[src/rtl/melody_pkg.sv]
// Shared definitions for the melody sequencer: playback state encoding and the
// note index that means "silence".
package melody_pkg;

    typedef enum logic [1:0] {
        IDLE = 2'd0,
        TONE = 2'd1,
        GAP  = 2'd2
    } mel_state_t;

    localparam int NOTE_REST = 0;

endpackage

[src/rtl/tone_pwm.sv]
// Square-wave generator: buzz toggles every tone_div cycles while enabled and
// always restarts from counter 0 / buzz 0.
module tone_pwm #(
    parameter int DIV_W = 15
) (
    input  logic             clk,
    input  logic             reset,
    input  logic             enable,
    input  logic             restart,
    input  logic [DIV_W-1:0] tone_div,
    output logic             buzz
);

    logic [DIV_W-1:0] cnt_q;
    logic             buzz_q;

    // The >= compare lets a shortened half-period take effect at the very next
    // compare instead of waiting for the counter to wrap.
    always_ff @(posedge clk or negedge reset) begin
        if (!reset) begin
            cnt_q  <= '0;
            buzz_q <= 1'b0;
        end else if (restart || !enable || (tone_div == '0)) begin
            cnt_q  <= '0;
            buzz_q <= 1'b0;
        end else if (cnt_q >= (tone_div - DIV_W'(1))) begin
            cnt_q  <= '0;
            buzz_q <= ~buzz_q;
        end else begin
            cnt_q <= cnt_q + DIV_W'(1);
        end
    end

    assign buzz = buzz_q;

endmodule

[src/rtl/melody_sequencer.sv]
// Loadable note-phrase player: note RAM, slot timer and playback FSM driving an
// external tone table and the tone_pwm square-wave generator.
module melody_sequencer
    import melody_pkg::*;
#(
    parameter int NOTE_W   = 5,
    parameter int DIV_W    = 15,
    parameter int MAX_LEN  = 32,
    parameter int NOTE_CYC = 12_000_000,
    parameter int GAP_CYC  = 3_000_000,
    localparam int LEN_W   = $clog2(MAX_LEN + 1),
    localparam int AW      = $clog2(MAX_LEN)
) (
    input  logic              clk,
    input  logic              reset,
    input  logic              wr_en,
    input  logic [AW-1:0]     wr_addr,
    input  logic [NOTE_W-1:0] wr_note,
    input  logic [LEN_W-1:0]  length,
    input  logic              loop_en,
    // start is taken only while busy=0 and stop=0; every accepted start ends in
    // exactly one done pulse (natural end, stop, or an empty phrase).
    input  logic              start,
    input  logic              stop,
    input  logic [DIV_W-1:0]  tone_div,
    output logic [NOTE_W-1:0] play_index,
    output logic              buzz,
    output logic              busy,
    output logic              done,
    output logic [1:0]        dbg_state
);

    localparam int SLOT_MAX = (NOTE_CYC > GAP_CYC) ? NOTE_CYC : GAP_CYC;
    localparam int CW       = $clog2(SLOT_MAX + 1);
    localparam logic [CW-1:0] NOTE_LAST = CW'(NOTE_CYC - 1);
    localparam logic [CW-1:0] GAP_LAST  = (GAP_CYC > 0) ? CW'(GAP_CYC - 1) : '0;

    mel_state_t        state_q;
    logic [AW-1:0]     idx_q;
    logic [LEN_W-1:0]  len_q;
    logic              loop_q;
    logic [CW-1:0]     slot_q;
    logic [NOTE_W-1:0] play_index_q;
    logic              busy_q;
    logic              done_q;
    logic [NOTE_W-1:0] ram_q [MAX_LEN];

    logic [LEN_W-1:0]  len_d;
    logic              tone_done;
    logic              note_end;
    logic              has_next;

    assign len_d     = (length > LEN_W'(MAX_LEN)) ? LEN_W'(MAX_LEN) : length;
    assign tone_done = (state_q == TONE) && (slot_q == NOTE_LAST);
    assign note_end  = ((state_q == GAP) && (slot_q == GAP_LAST)) ||
                       ((GAP_CYC == 0) && tone_done);
    assign has_next  = (LEN_W'(idx_q) + LEN_W'(1)) < len_q;

    always_ff @(posedge clk or negedge reset) begin
        if (!reset) begin
            for (int i = 0; i < MAX_LEN; i++) ram_q[i] <= '0;
        end else if (wr_en) begin
            ram_q[wr_addr] <= wr_note;
        end
    end

    always_ff @(posedge clk or negedge reset) begin
        if (!reset) begin
            state_q      <= IDLE;
            idx_q        <= '0;
            len_q        <= '0;
            loop_q       <= 1'b0;
            slot_q       <= '0;
            play_index_q <= '0;
            busy_q       <= 1'b0;
            done_q       <= 1'b0;
        end else begin
            done_q <= 1'b0;
            case (state_q)
                IDLE: begin
                    if (start && !stop) begin
                        len_q  <= len_d;
                        loop_q <= loop_en;
                        idx_q  <= '0;
                        slot_q <= '0;
                        if (len_d == '0) begin
                            done_q <= 1'b1;
                        end else begin
                            state_q      <= TONE;
                            busy_q       <= 1'b1;
                            play_index_q <= ram_q[0];
                        end
                    end
                end
                TONE, GAP: begin
                    if (stop) begin
                        state_q      <= IDLE;
                        busy_q       <= 1'b0;
                        done_q       <= 1'b1;
                        idx_q        <= '0;
                        slot_q       <= '0;
                        play_index_q <= '0;
                    end else if (note_end) begin
                        slot_q <= '0;
                        if (has_next) begin
                            state_q      <= TONE;
                            idx_q        <= idx_q + AW'(1);
                            play_index_q <= ram_q[idx_q + AW'(1)];
                        end else if (loop_q) begin
                            state_q      <= TONE;
                            idx_q        <= '0;
                            play_index_q <= ram_q[0];
                        end else begin
                            state_q      <= IDLE;
                            busy_q       <= 1'b0;
                            done_q       <= 1'b1;
                            idx_q        <= '0;
                            play_index_q <= '0;
                        end
                    end else if (tone_done) begin
                        state_q      <= GAP;
                        slot_q       <= '0;
                        play_index_q <= '0;
                    end else begin
                        slot_q <= slot_q + CW'(1);
                        // Re-read every cycle so a RAM write to the playing note shows up mid-note.
                        if (state_q == TONE) play_index_q <= ram_q[idx_q];
                    end
                end
                default: state_q <= IDLE;
            endcase
        end
    end

    // Restart at every slot boundary so the next note begins from a fresh phase
    // and the gap/idle cycle after a note never sees a late toggle.
    tone_pwm #(
        .DIV_W (DIV_W)
    ) u_tone_pwm (
        .clk      (clk),
        .reset    (reset),
        .enable   ((state_q == TONE) && (play_index_q != NOTE_W'(NOTE_REST))),
        .restart  (tone_done || stop),
        .tone_div (tone_div),
        .buzz     (buzz)
    );

    assign play_index = play_index_q;
    assign busy       = busy_q;
    assign done       = done_q;
    assign dbg_state  = state_q;

endmodule

[config.mk]
export PLATFORM = ihp-sg13g2
export DESIGN_NAME = melody_sequencer
export DESIGN_NICKNAME = d
export VERILOG_FILES = /design/src/rtl/melody_pkg.sv /design/src/rtl/tone_pwm.sv /design/src/rtl/melody_sequencer.sv
export SDC_FILE = /design/constraint.sdc
export NUM_CORES = 1
export LEC_CHECK = 0
export BUFFER_PORTS_ARGS = -buffer_cell sg13g2_buf_2
export CORE_ASPECT_RATIO = 0.7
export CORE_MARGIN = 22
export CORE_UTILIZATION = 55
export DETAILED_ROUTE_END_ITERATION = 7
export PLACE_DENSITY = 0.79
export SLEW_MARGIN = 40
export SYNTH_ARGS = -nofsm -noshare
export SYNTH_HDL_FRONTEND = slang
export SYNTH_HIERARCHICAL = 1
export SYNTH_SLANG_ARGS = --single-unit
[constraint.sdc]
create_clock -name clk -period 2.3 [get_ports clk]
set_clock_uncertainty 0.15 [all_clocks]
set_input_delay 0.23 -clock clk [delete_from_list [all_inputs] [get_ports clk]]
set_output_delay 0.23 -clock clk [all_outputs]
set_load 0.005 [all_outputs]
==> results of run 1 <==
cells by family after synthesis:
group / share of synthesized area, %
and+or+nand+nor: 14.1
muxes: 27.0
DFF: 45.6
AOI/OAI and AO/OA: 7.61
buffers and inverters: 4.42
xor gates and xnor gates: 1.34
through the flow:
| step | setup slack [ps] | total power (W) |
|---|---|---|
| after floorplan | 420 | 0.00695 |
| after CTS | 137 | 0.0104 |
| after global placement | 139 | 0.00729 |
| after global routing | 37.5 | 0.0106 |
| final | 221 | 0.0104 |
| after detailed placement | 45.9 | 0.00734 |
final cells by class:
class                           count  area [um^2]  area share [%]
Clock buffer                       34         1410            5.45
Inverter                           31          171           0.659
Multi-Input combinational cell    837        11900            45.9
Sequential cell                   221        10800            41.8
Timing Repair Buffer              192         1600            6.18
routing by layer:
layer / GRT usage [%] / routed length, um / vias up / part of all wire, %
Metal5: 0 / 89 / - / 0.19
Metal2: 21.1 / 22400 / 4642 / 48
Metal4: 0.101 / 1380 / 11 / 3.0
Metal3: 16.7 / 22600 / 252 / 49
Metal1: - / - / 4845 / -
where the power goes:
| part | internal, W | total [W] | switching, W |
|---|---|---|---|
| Clock | 0.00195 | 0.00304 | 0.00109 |
| Combinational | 0.000631 | 0.00105 | 0.000420 |
| Sequential | 0.00596 | 0.00628 | 0.000326 |
| Total | 0.00853 | 0.0104 | 0.00184 |
flip-flops by register name (all words and copies together) (netlist names):
name / count
idx_q: 5
busy: 1
ram_q: 160
dbg_state: 2
loop_q: 1
slot_q: 24
done: 1
play_index: 5
u_tone_pwm/buzz: 1
u_tone_pwm/cnt_q: 15
len_q: 6
worst max-delay path by stage:
stage	cells past startpoint	slack (ps)	to
2_1_floorplan	15	420	u_tone_pwm/cnt_q[12]$_DFF_PN0_
3_3_place_gp	10	140	u_tone_pwm/cnt_q[2]$_DFF_PN0_
3_5_place_dp	10	50	u_tone_pwm/cnt_q[3]$_DFF_PN0_
4_1_cts	12	140	u_tone_pwm/cnt_q[3]$_DFF_PN0_
5_1_grt	12	40	u_tone_pwm/cnt_q[3]$_DFF_PN0_
6_report	12	220	u_tone_pwm/cnt_q[3]$_DFF_PN0_
cells in the mapped netlist:
library cell  number  area (um^2)
mux4_1            79         3010
nand2_2            2         21.8
buf_4              5         72.6
a21oi_1           50          454
xor2_1             8          116
nor3_2             2         32.7
a221oi_1          15          218
and3_1             8          102
nand2_1           71          515
nand2b_1          36          327
a22oi_1           15          163
o21ai_1           92          835
xnor2_1           14          203
or4_1              7          102
nor2b_1           23          209
or3_1             11          140
buf_1             69          501
nor4_1            15          163
inv_1             30          163
or2_1             10         90.7
nand3_1           26          236
and2_1            16          145
nor4_2             2         43.5
a21o_1            11          140
nor3_1            21          191
buf_8              3         70.8
buf_2             26          236
nand4_1           12          131
inv_2              1         7.26
and4_1             8          116
mux2_1           187         3390
dfrbpq_1         221        10800
nor2_2            11          120
nand3b_1           8          102
nor2_1            77          559
timing repair:
item | 4_1_cts | 5_1_grt
endpoints found under the hold margin | 10 | 1
setup endpoints to repair | 0 | 8
gates resized for setup | 0 | 1
setup buffers | 0 | 0
hold buffers | 7 | 1
==> impl_metrics.json, run 1 <==
{
  "critical_path.max_fanout": 8,
  "post_route_cells_drive_above_1_share_pct": 8.97,
  "grt_pass1_vias": 10100,
  "crit_path_cell_trace": "and4_1, nand4_1, nor4_2, or2_1, nand2b_1, a21oi_1, o21ai_1, a221oi_1, o21ai_1, a21o_2, buf_4, nor2_1",
  "cp_num_buf_inv": 1,
  "p_leak_nw": 1190,
  "synth-seq-area-share_pct": 45.6,
  "yosysUniqueCellTypes": 35,
  "synth.avg_cell_area_um2": 19.9,
  "cts_root_buffer": "buf_8",
  "outcome": "complete, no violations",
  "grt_start_max_net_pins": 9,
  "cts_tree": "built",
  "crit_required_ps": 2330,
  "tritoncts_num_sinks": 221,
  "initial_antenna_violation_count": 0,
  "buffer_ports.inserted": 46,
  "total_wirelength_of_the_detailed_routed_design_um": 46400,
  "overflow": 0,
  "reg2regPathDepth": 12,
  "worst_path_max_delay_cell": "dfrbpq_1",
  "min_delay_path_depth": 2,
  "power-per-cell-area_mw_per_mm2": 401,
  "worst_path_most_repeated_cell": "o21ai_1",
  "num-fill-cells": 2006,
  "drv.max_cap_violation_count": 0,
  "antennaDiodeCount": 0,
  "drt_pass1_iterations": 4,
  "design.die.area_mm2": 0.0637,
  "floorplan.core_area_mm2": 0.0422,
  "holdPathEnd": "len_q[5]$_DFFE_PN0P_",
  "first_iteration_detailed_routing_drc_count": 629,
  "slew_headroom_pct": 80.4,
  "cts_buffers": 33,
  "worst_r2r_startpoint": "slot_q[0]$_DFFE_PN0P_",
  "clock_path_buffers": 3,
  "synth_cells": 1192,
  "worstHoldPathType": "in2reg",
  "overall_die_width_um": 292,
  "setup.reg_to_reg.worst_slack_ps": 220,
  "dpl.cell_count": 1273,
  "track_usage_pct": 9.37,
  "drt_drc_violations_left": 0,
  "reg2reg_to": "u_tone_pwm/cnt_q[3]$_DFF_PN0_",
  "fin_worst_hold_slack_ps": 18.9,
  "final_net_count": 1353,
  "worst_setup_path_start_kind": "register",
  "holdCritStartpoint": "length[5]",
  "crit_family": "simple AND/OR/NAND/NOR gates",
  "setup.worst_path.start": "slot_q[0]$_DFFE_PN0P_",
  "design.portCount": 47,
  "critical_path.endpoint_type": "register",
  "rsz0062_at_grt": "false",
  "final_common_cell": "dfrbpq_1",
  "most_used_cells_in_the_layout_excluding_fill_and_tap_cells": "dfrbpq_1, mux2_1, buf_1",
  "timing_worst_setup_path_type": "reg2reg",
  "die_h_um": 218,
  "layout.cell_area.non_filler_mm2": 0.0259,
  "post_dp_cell_area_mm2": 0.0243,
  "viasPerCell": 7.41,
  "post_synthesis_sequential_element_count": 221,
  "final_hold_vio_count": 0,
  "maxClockFrequency_mhz": 481,
  "max_fanout_violation_count": 0,
  "clk_transition_reported_paths_ps": 30,
  "worst_pin_slew_ps": 490,
  "grt_pass1_wl_um": 71400,
  "antenna_violating_nets_post_route": 0,
  "yosys_warnings": 4,
  "worst_ep_arrival_time_ps": 2110,
  "clkLatencyLatePin_ps": 310,
  "finalWeightedCongestion": 0.500,
  "post-route-period-util_pct": 90.4,
  "starting_density_of_the_core_pct": 56.3,
  "fin_cells": 1315,
  "critPathMaxStageDelay_ps": 240,
  "post-route-min-period_ps": 2080,
  "drt-wirelength-per-cell_um": 35.3,
  "fin_setup_tns_ps": 0,
  "taps": 0,
  "syn_to_final_growth_pct": 8.98,
  "num_vias": 9750,
  "hpwl_um": 35800,
  "syn_area_mm2": 0.0238,
  "layout.core_utilization_pct": 61.3,
  "setup_viol": 0,
  "syn-num-nets": 1229,
  "floorplan.rows": 45,
  "maximum_vdd_drop_mv": 8.83,
  "finalMaxSlewViolations": 0,
  "cts.htree.levels": 2
}
Power figures use the tool's default switching activity.
==> run 2: changes to the inputs <==
- ABC_AREA: default -> 1
==> impl_metrics.json, run 2 <==
{
  "taps": 0,
  "p_sw_w": 0.00240,
  "cts_tree": "built",
  "floorplan.core_area_mm2": 0.0415,
  "number_of_flip_flops_under_the_largest_register_name": 160,
  "internal_power_component_w": 0.00863,
  "antennaDiodeCount": 0,
  "drt-wirelength-per-cell_um": 27.5,
  "antenna_violating_nets_post_route": 0,
  "finalWeightedCongestion": 0.530,
  "slew_headroom_pct": 80.6,
  "post-route-period-util_pct": 93.2,
  "p_leak_nw": 1150,
  "sw_ratio_pct": 21.8,
  "worst_ep_arrival_time_ps": 2170,
  "syn_area_mm2": 0.0229,
  "cts_buffers": 33,
  "tritoncts_num_sinks": 221,
  "drt_drc_violations_left": 0,
  "setup_viol": 0,
  "syn-num-nets": 1724,
  "clockPowerShare_pct": 27.7,
  "grt_pass1_wl_um": 79200,
  "max_fanout_violation_count": 0,
  "p_seq_share_pct": 59.1,
  "worst_pin_slew_ps": 486,
  "route.metal3.wl_um": 24300,
  "maxClockFrequency_mhz": 466,
  "largestRegisters": "ram_q x160, slot_q x24, u_tone_pwm/cnt_q x15",
  "final_common_cell": "nand2_1",
  "rsz0062_at_grt": "false",
  "viasPerCell": 6.65,
  "grt_pass1_vias": 12000,
  "floorplan.rows": 45,
  "routed.top_layer": "Metal5",
  "yosysUniqueCellTypes": 35,
  "syn_to_final_growth_pct": 10.9,
  "track_usage_pct": 10.6,
  "clkLatencyLatePin_ps": 300,
  "clock_path_buffers": 3,
  "ys_top_cells_by_area": "dfrbpq_1, nand2_1, o21ai_1, nand3_1, nor2_1",
  "initial_antenna_violation_count": 0,
  "synthDominantAreaCellType": "dfrbpq_1",
  "post_synthesis_sequential_element_count": 221,
  "design.portCount": 47,
  "power-per-cell-area_mw_per_mm2": 433,
  "grt_start_max_net_pins": 9,
  "num_vias": 12300,
  "fin_setup_tns_ps": 0,
  "wl_metal4_um": 2850,
  "regMostFlops": "ram_q",
  "crit_required_ps": 2320,
  "p_comb_share_pct": 13.2,
  "drv.max_cap_violation_count": 0,
  "dominantRegCellSynth": "dfrbpq_1",
  "most_used_cells_in_the_layout_excluding_fill_and_tap_cells": "nand2_1, dfrbpq_1, o21ai_1",
  "post-route-min-period_ps": 2140,
  "drt_pass1_iterations": 5,
  "total_wirelength_of_the_detailed_routed_design_um": 51100,
  "first_iteration_detailed_routing_drc_count": 750,
  "timing_worst_setup_path_type": "reg2reg",
  "num-fill-cells": 2148,
  "yosys_warnings": 4,
  "fin_worst_hold_slack_ps": 55.0,
  "yosys-top-cells-count": "nand2_1, dfrbpq_1, o21ai_1, nand3_1, nor2_1",
  "area_fraction_of_the_dominant_cell_type_after_synthesis_pct": 47.2,
  "synth.avg_cell_area_um2": 13.6,
  "cts_post_setup_buffers_inserted": 0,
  "buffer_ports.inserted": 46,
  "worst_path_most_repeated_cell": "nand2_1",
  "clk_transition_reported_paths_ps": 30,
  "post_route_cells_drive_above_1_share_pct": 7.98,
  "final_net_count": 1893,
  "cts_root_buffer": "buf_8",
  "worst_path_max_delay_cell": "dfrbpq_1",
  "starting_density_of_the_core_pct": 55.3,
  "wl_metal2_um": 23500,
  "overall_die_width_um": 288,
  "final_hold_vio_count": 0,
  "outcome": "complete, no violations",
  "hpwl_um": 39600,
  "synth-seq-area-share_pct": 47.2,
  "overflow": 0,
  "worst_setup_path_start_kind": "register",
  "maximum_vdd_drop_mv": 24.9,
  "design.die.area_mm2": 0.0619,
  "top_count_cell_post_synth": "nand2_1",
  "critical_path.endpoint_type": "register",
  "critPathMaxStageDelay_ps": 260,
  "cts.htree.levels": 2,
  "synth_cells": 1687,
  "worstHoldPathType": "in2reg",
  "crit_path_cell_trace": "inv_1, nor2_1, buf_2, buf_2, nand2_1, nand2_1, nor2_1, nand2_1, nand2_1, nand2_1, nand3_1, nand2_1, nand2_1, nand2_1, nand2_1, nand2_1, nand2_1, a21oi_1",
  "critical_path.max_fanout": 8,
  "finalMaxSlewViolations": 0,
  "fin_cells": 1855,
  "die_h_um": 215,
  "dpl.cell_count": 1815
}
==> run 2: cell count changes in the layout (fill, tap and decap cells not counted), moves of 29 or more <==
| cell | previous run | this run |
|---|---|---|
| nand2_1 | 71 | 544 |
| mux2_1 | 187 | 1 |
| o21ai_1 | 92 | 209 |
| nand3_1 | 26 | 119 |
| mux4_1 | 79 | 0 |
| inv_1 | 30 | 101 |
| buf_1 | 119 | 160 |
| a22oi_1 | 15 | 53 |
| nor2_1 | 77 | 106 |
==> run 2: final cells by class <==
cell class                      instances  area, um^2  area share [%]
Multi-Input combinational cell       1257       10700            41.9
Timing Repair Buffer                  237        1950            7.66
Sequential cell                       221       10800            42.5
Inverter                              106         601            2.36
Clock buffer                           34        1410            5.55
==> run 2: logic make-up (layout without fill, tap and decap cells) <==
family / after synthesis / after routing / synth area share [%]
and+or+nand+nor: 915 / 915 / 31.9
DFF: 221 / 221 / 47.2
xor gates and xnor gates: 13 / 13 / 0.823
buffers and inverters: 209 / 377 / 6.37
AOI/OAI and AO/OA: 328 / 328 / 13.6
muxes: 1 / 1 / 0.0791
==> run 2: through the flow <==
step	total power [W]	setup WS, ps	area (um^2)	util [%]
finish	0.0110	156	25400	61.4
global route	0.0114	37.0	25400	61.4
CTS	0.0110	142	25400	61.3
detailed placement	0.00797	-2.99	23900	57.7
global placement	0.00790	179	23900	57.7
floorplan	0.00739	376	22900	-
==> run 2: path summary, 6_finish.rpt <==
check	startpoint	to	slack [ps]	cells after the start
setup / recovery	idx_q[1]$_DFFE_PN0P_	play_index[1]$_DFFE_PN0P_	160	18
max in group asynchronous	reset	ram_q[17]$_DFFE_PN0P_	1210	4
hold / removal	length[5]	len_q[5]$_DFFE_PN0P_	60	3
setup reg to reg	idx_q[1]$_DFFE_PN0P_	play_index[1]$_DFFE_PN0P_	160	18
hold reg to reg	busy$_DFFE_PN0P_	busy$_DFFE_PN0P_	140	2
min in group asynchronous	reset	slot_q[1]$_DFFE_PN0P_	210	2
==> run 2: power groups by stage <==
stage,sequential [W],clock [W],combinational (W)
after global routing,0.00657,0.00318,0.00163
final,0.00652,0.00305,0.00146
after floorplan,0.00639,0,0.00100
after detailed placement,0.00655,0,0.00142
after global placement,0.00653,0,0.00137
after CTS,0.00651,0.00305,0.00144
==> run 2: worst max-delay path, delay by kind of cell (launching register included) <==
| family | cells | cell delay, ps |
|---|---|---|
| simple gates | 14 | 1000 |
| buf+inv | 3 | 510 |
| flops | 1 | 260 |
| compound gates | 1 | 80 |
==> run 2: layer usage <==
layer,global-route usage (%),up-vias
Metal1,-,6075
Metal2,24.3,5700
Metal3,18.2,528
Metal4,0.429,31
Metal5,0.175,-
==> run 2: repair_timing <==
action | CTS | global route
setup endpoints to repair | 0 | 1
endpoints found under the hold margin | 6 | 0
hold buffers | 6 | 0
gates resized for setup | 0 | 2
==> run 3: changes to the inputs <==
- clock period: 2.3 -> 2.2 ns (I/O delays scaled with it)
==> impl_metrics.json, run 3 (synthesized netlist as in run 2, its figures left out) <==
{
  "outcome": "complete, no violations",
  "viasPerCell": 6.58,
  "internal_power_component_w": 0.00902,
  "clock_path_buffers": 3,
  "crit_family": "simple AND/OR/NAND/NOR gates",
  "clockPowerShare_pct": 27.7,
  "p_seq_share_pct": 59.1,
  "worst_ep_arrival_time_ps": 2040,
  "antenna_violating_nets_post_route": 0,
  "final_hold_vio_count": 0,
  "antennaDiodeCount": 0,
  "most_used_cells_in_the_layout_excluding_fill_and_tap_cells": "nand2_1, dfrbpq_1, o21ai_1",
  "cts.htree.levels": 2,
  "die_h_um": 215,
  "finalMaxSlewViolations": 0,
  "design.portCount": 47,
  "finalWeightedCongestion": 0.532,
  "dpl.cell_count": 1819,
  "max_fanout_violation_count": 0,
  "syn_to_final_growth_pct": 11.0,
  "p_comb_share_pct": 13.3,
  "power-per-cell-area_mw_per_mm2": 453,
  "post_route_cells_drive_above_1_share_pct": 7.68,
  "cp_num_buf_inv": 4,
  "cts_buffers": 33,
  "cts_tree": "built",
  "critical_path.max_fanout": 8,
  "worst_pin_slew_ps": 474,
  "cts_root_buffer": "buf_8",
  "maximum_vdd_drop_mv": 28.9,
  "taps": 0,
  "num_vias": 12300,
  "layout.core_utilization_pct": 61.4,
  "initial_antenna_violation_count": 0,
  "rsz0062_at_grt": "false",
  "drt_drc_violations_left": 0,
  "overflow": 0,
  "p_leak_nw": 1140,
  "fin_setup_tns_ps": 0,
  "clkLatencyLatePin_ps": 300,
  "p_sw_w": 0.00252,
  "timing_worst_setup_path_type": "reg2reg",
  "final_common_cell": "nand2_1",
  "worst_setup_path_start_kind": "register",
  "post-route-period-util_pct": 91.8,
  "first_iteration_detailed_routing_drc_count": 683,
  "crit_path_cell_trace": "inv_1, nor2_1, buf_1, buf_1, buf_1, nand2_1, nor2b_1, nand2_1, nand3_1, nand2_1, nand2_1, nand2_1, nand2_1, nand2_1, nand2_1, nand2_1, nand2_1, a21oi_1",
  "fin_cells": 1862,
  "grt_start_max_net_pins": 9,
  "largestRegisters": "ram_q x160, slot_q x24, u_tone_pwm/cnt_q x15",
  "overall_die_width_um": 288,
  "sw_ratio_pct": 21.9,
  "regMostFlops": "ram_q",
  "tritoncts_num_sinks": 221,
  "drt-wirelength-per-cell_um": 27.4,
  "hpwl_um": 39200,
  "starting_density_of_the_core_pct": 55.3,
  "final_net_count": 1900,
  "design.die.area_mm2": 0.0619,
  "drt_pass1_iterations": 5,
  "drv.max_cap_violation_count": 0,
  "post-route-min-period_ps": 2020,
  "grt_pass1_vias": 12200,
  "buffer_ports.inserted": 46,
  "clk_transition_reported_paths_ps": 30,
  "crit_required_ps": 2220,
  "grt_pass1_wl_um": 79600,
  "floorplan.rows": 45,
  "number_of_flip_flops_under_the_largest_register_name": 160,
  "track_usage_pct": 10.6,
  "worst_path_most_repeated_cell": "nand2_1",
  "critPathMaxStageDelay_ps": 240,
  "floorplan.core_area_mm2": 0.0415,
  "critical_path.endpoint_type": "register",
  "setup_viol": 0,
  "total_wirelength_of_the_detailed_routed_design_um": 50900,
  "worst_path_max_delay_cell": "dfrbpq_1",
  "worstHoldPathType": "in2reg",
  "maxClockFrequency_mhz": 495,
  "slew_headroom_pct": 81.1
}
-- run 3: cell types whose count changed in the layout (fill, tap and decap cells not counted), moves of 2 or more --
cell | before | now
buf_1 | 160 | 175
nor2_2 | 7 | 9
nor2_1 | 106 | 104
buf_2 | 66 | 61
buf_8 | 8 | 6
-- run 3: path summary, 6_finish.rpt --
check | startpoint | endpoint | slack [ps] | cells after the start
hold reg to reg | busy$_DFFE_PN0P_ | busy$_DFFE_PN0P_ | 150 | 2
setup / recovery | idx_q[1]$_DFFE_PN0P_ | play_index[3]$_DFFE_PN0P_ | 180 | 18
max in group asynchronous | reset | ram_q[97]$_DFFE_PN0P_ | 1200 | 4
min in group asynchronous | reset | u_tone_pwm/cnt_q[10]$_DFF_PN0_ | 160 | 2
setup reg to reg | idx_q[1]$_DFFE_PN0P_ | play_index[3]$_DFFE_PN0P_ | 180 | 18
hold / removal | length[5] | len_q[5]$_DFFE_PN0P_ | 30 | 3
-- run 3: repair_timing --
item,4_1_cts,5_1_grt
endpoints found under the setup margin,0,7
hold endpoints to repair,6,0
setup buffers,0,3
gates resized for setup,0,9
hold buffers,6,0
-- run 3: worst reg2reg max path: stages, from the launching register on --
cell      delay, ps
dfrbpq_1        240
inv_1           150
nor2_1          110
buf_1           160
buf_1           110
buf_1           150
nand2_1          70
nor2b_1          90
nand2_1          50
nand3_1         140
nand2_1          80
nand2_1          50
nand2_1          50
nand2_1          50
nand2_1          40
nand2_1          50
nand2_1          50
nand2_1          50
a21oi_1          70
-- run 3: metal layers --
metal	wire length (um)	GRT usage, %
Metal4	2500	0.193
Metal2	23700	24.5
Metal3	24200	18.3
Metal5	506	0.296
-- run 3: metrics by stage --
step,total power (W),cell area [um^2],hold WS (ps),worst slack [ps]
2_1_floorplan,0.00773,22900,115,286
3_3_place_gp,0.00827,23900,131,136
3_5_place_dp,0.00834,23900,136,8.17
4_1_cts,0.0115,25400,20.9,23.8
5_1_grt,0.0119,25500,22.6,28.9
6_report,0.0115,25500,28.6,179
-- run 3: area by class of cell --
type                    instances  area (um^2)
fillers                      2170        16000
flip-flops and latches        221        10800
multi-input cells            1257        10700
repair buffers                244         1950
clock buffers                  34         1410
inverters                     106          601
-- run 3: power groups by stage --
stage	Clock (W)	Combinational (W)	Sequential, W
detailed placement	0	0.00149	0.00685
finish	0.00319	0.00153	0.00682
floorplan	0	0.00105	0.00668
CTS	0.00319	0.00151	0.00681
global placement	0	0.00144	0.00683
global route	0.00334	0.00171	0.00688
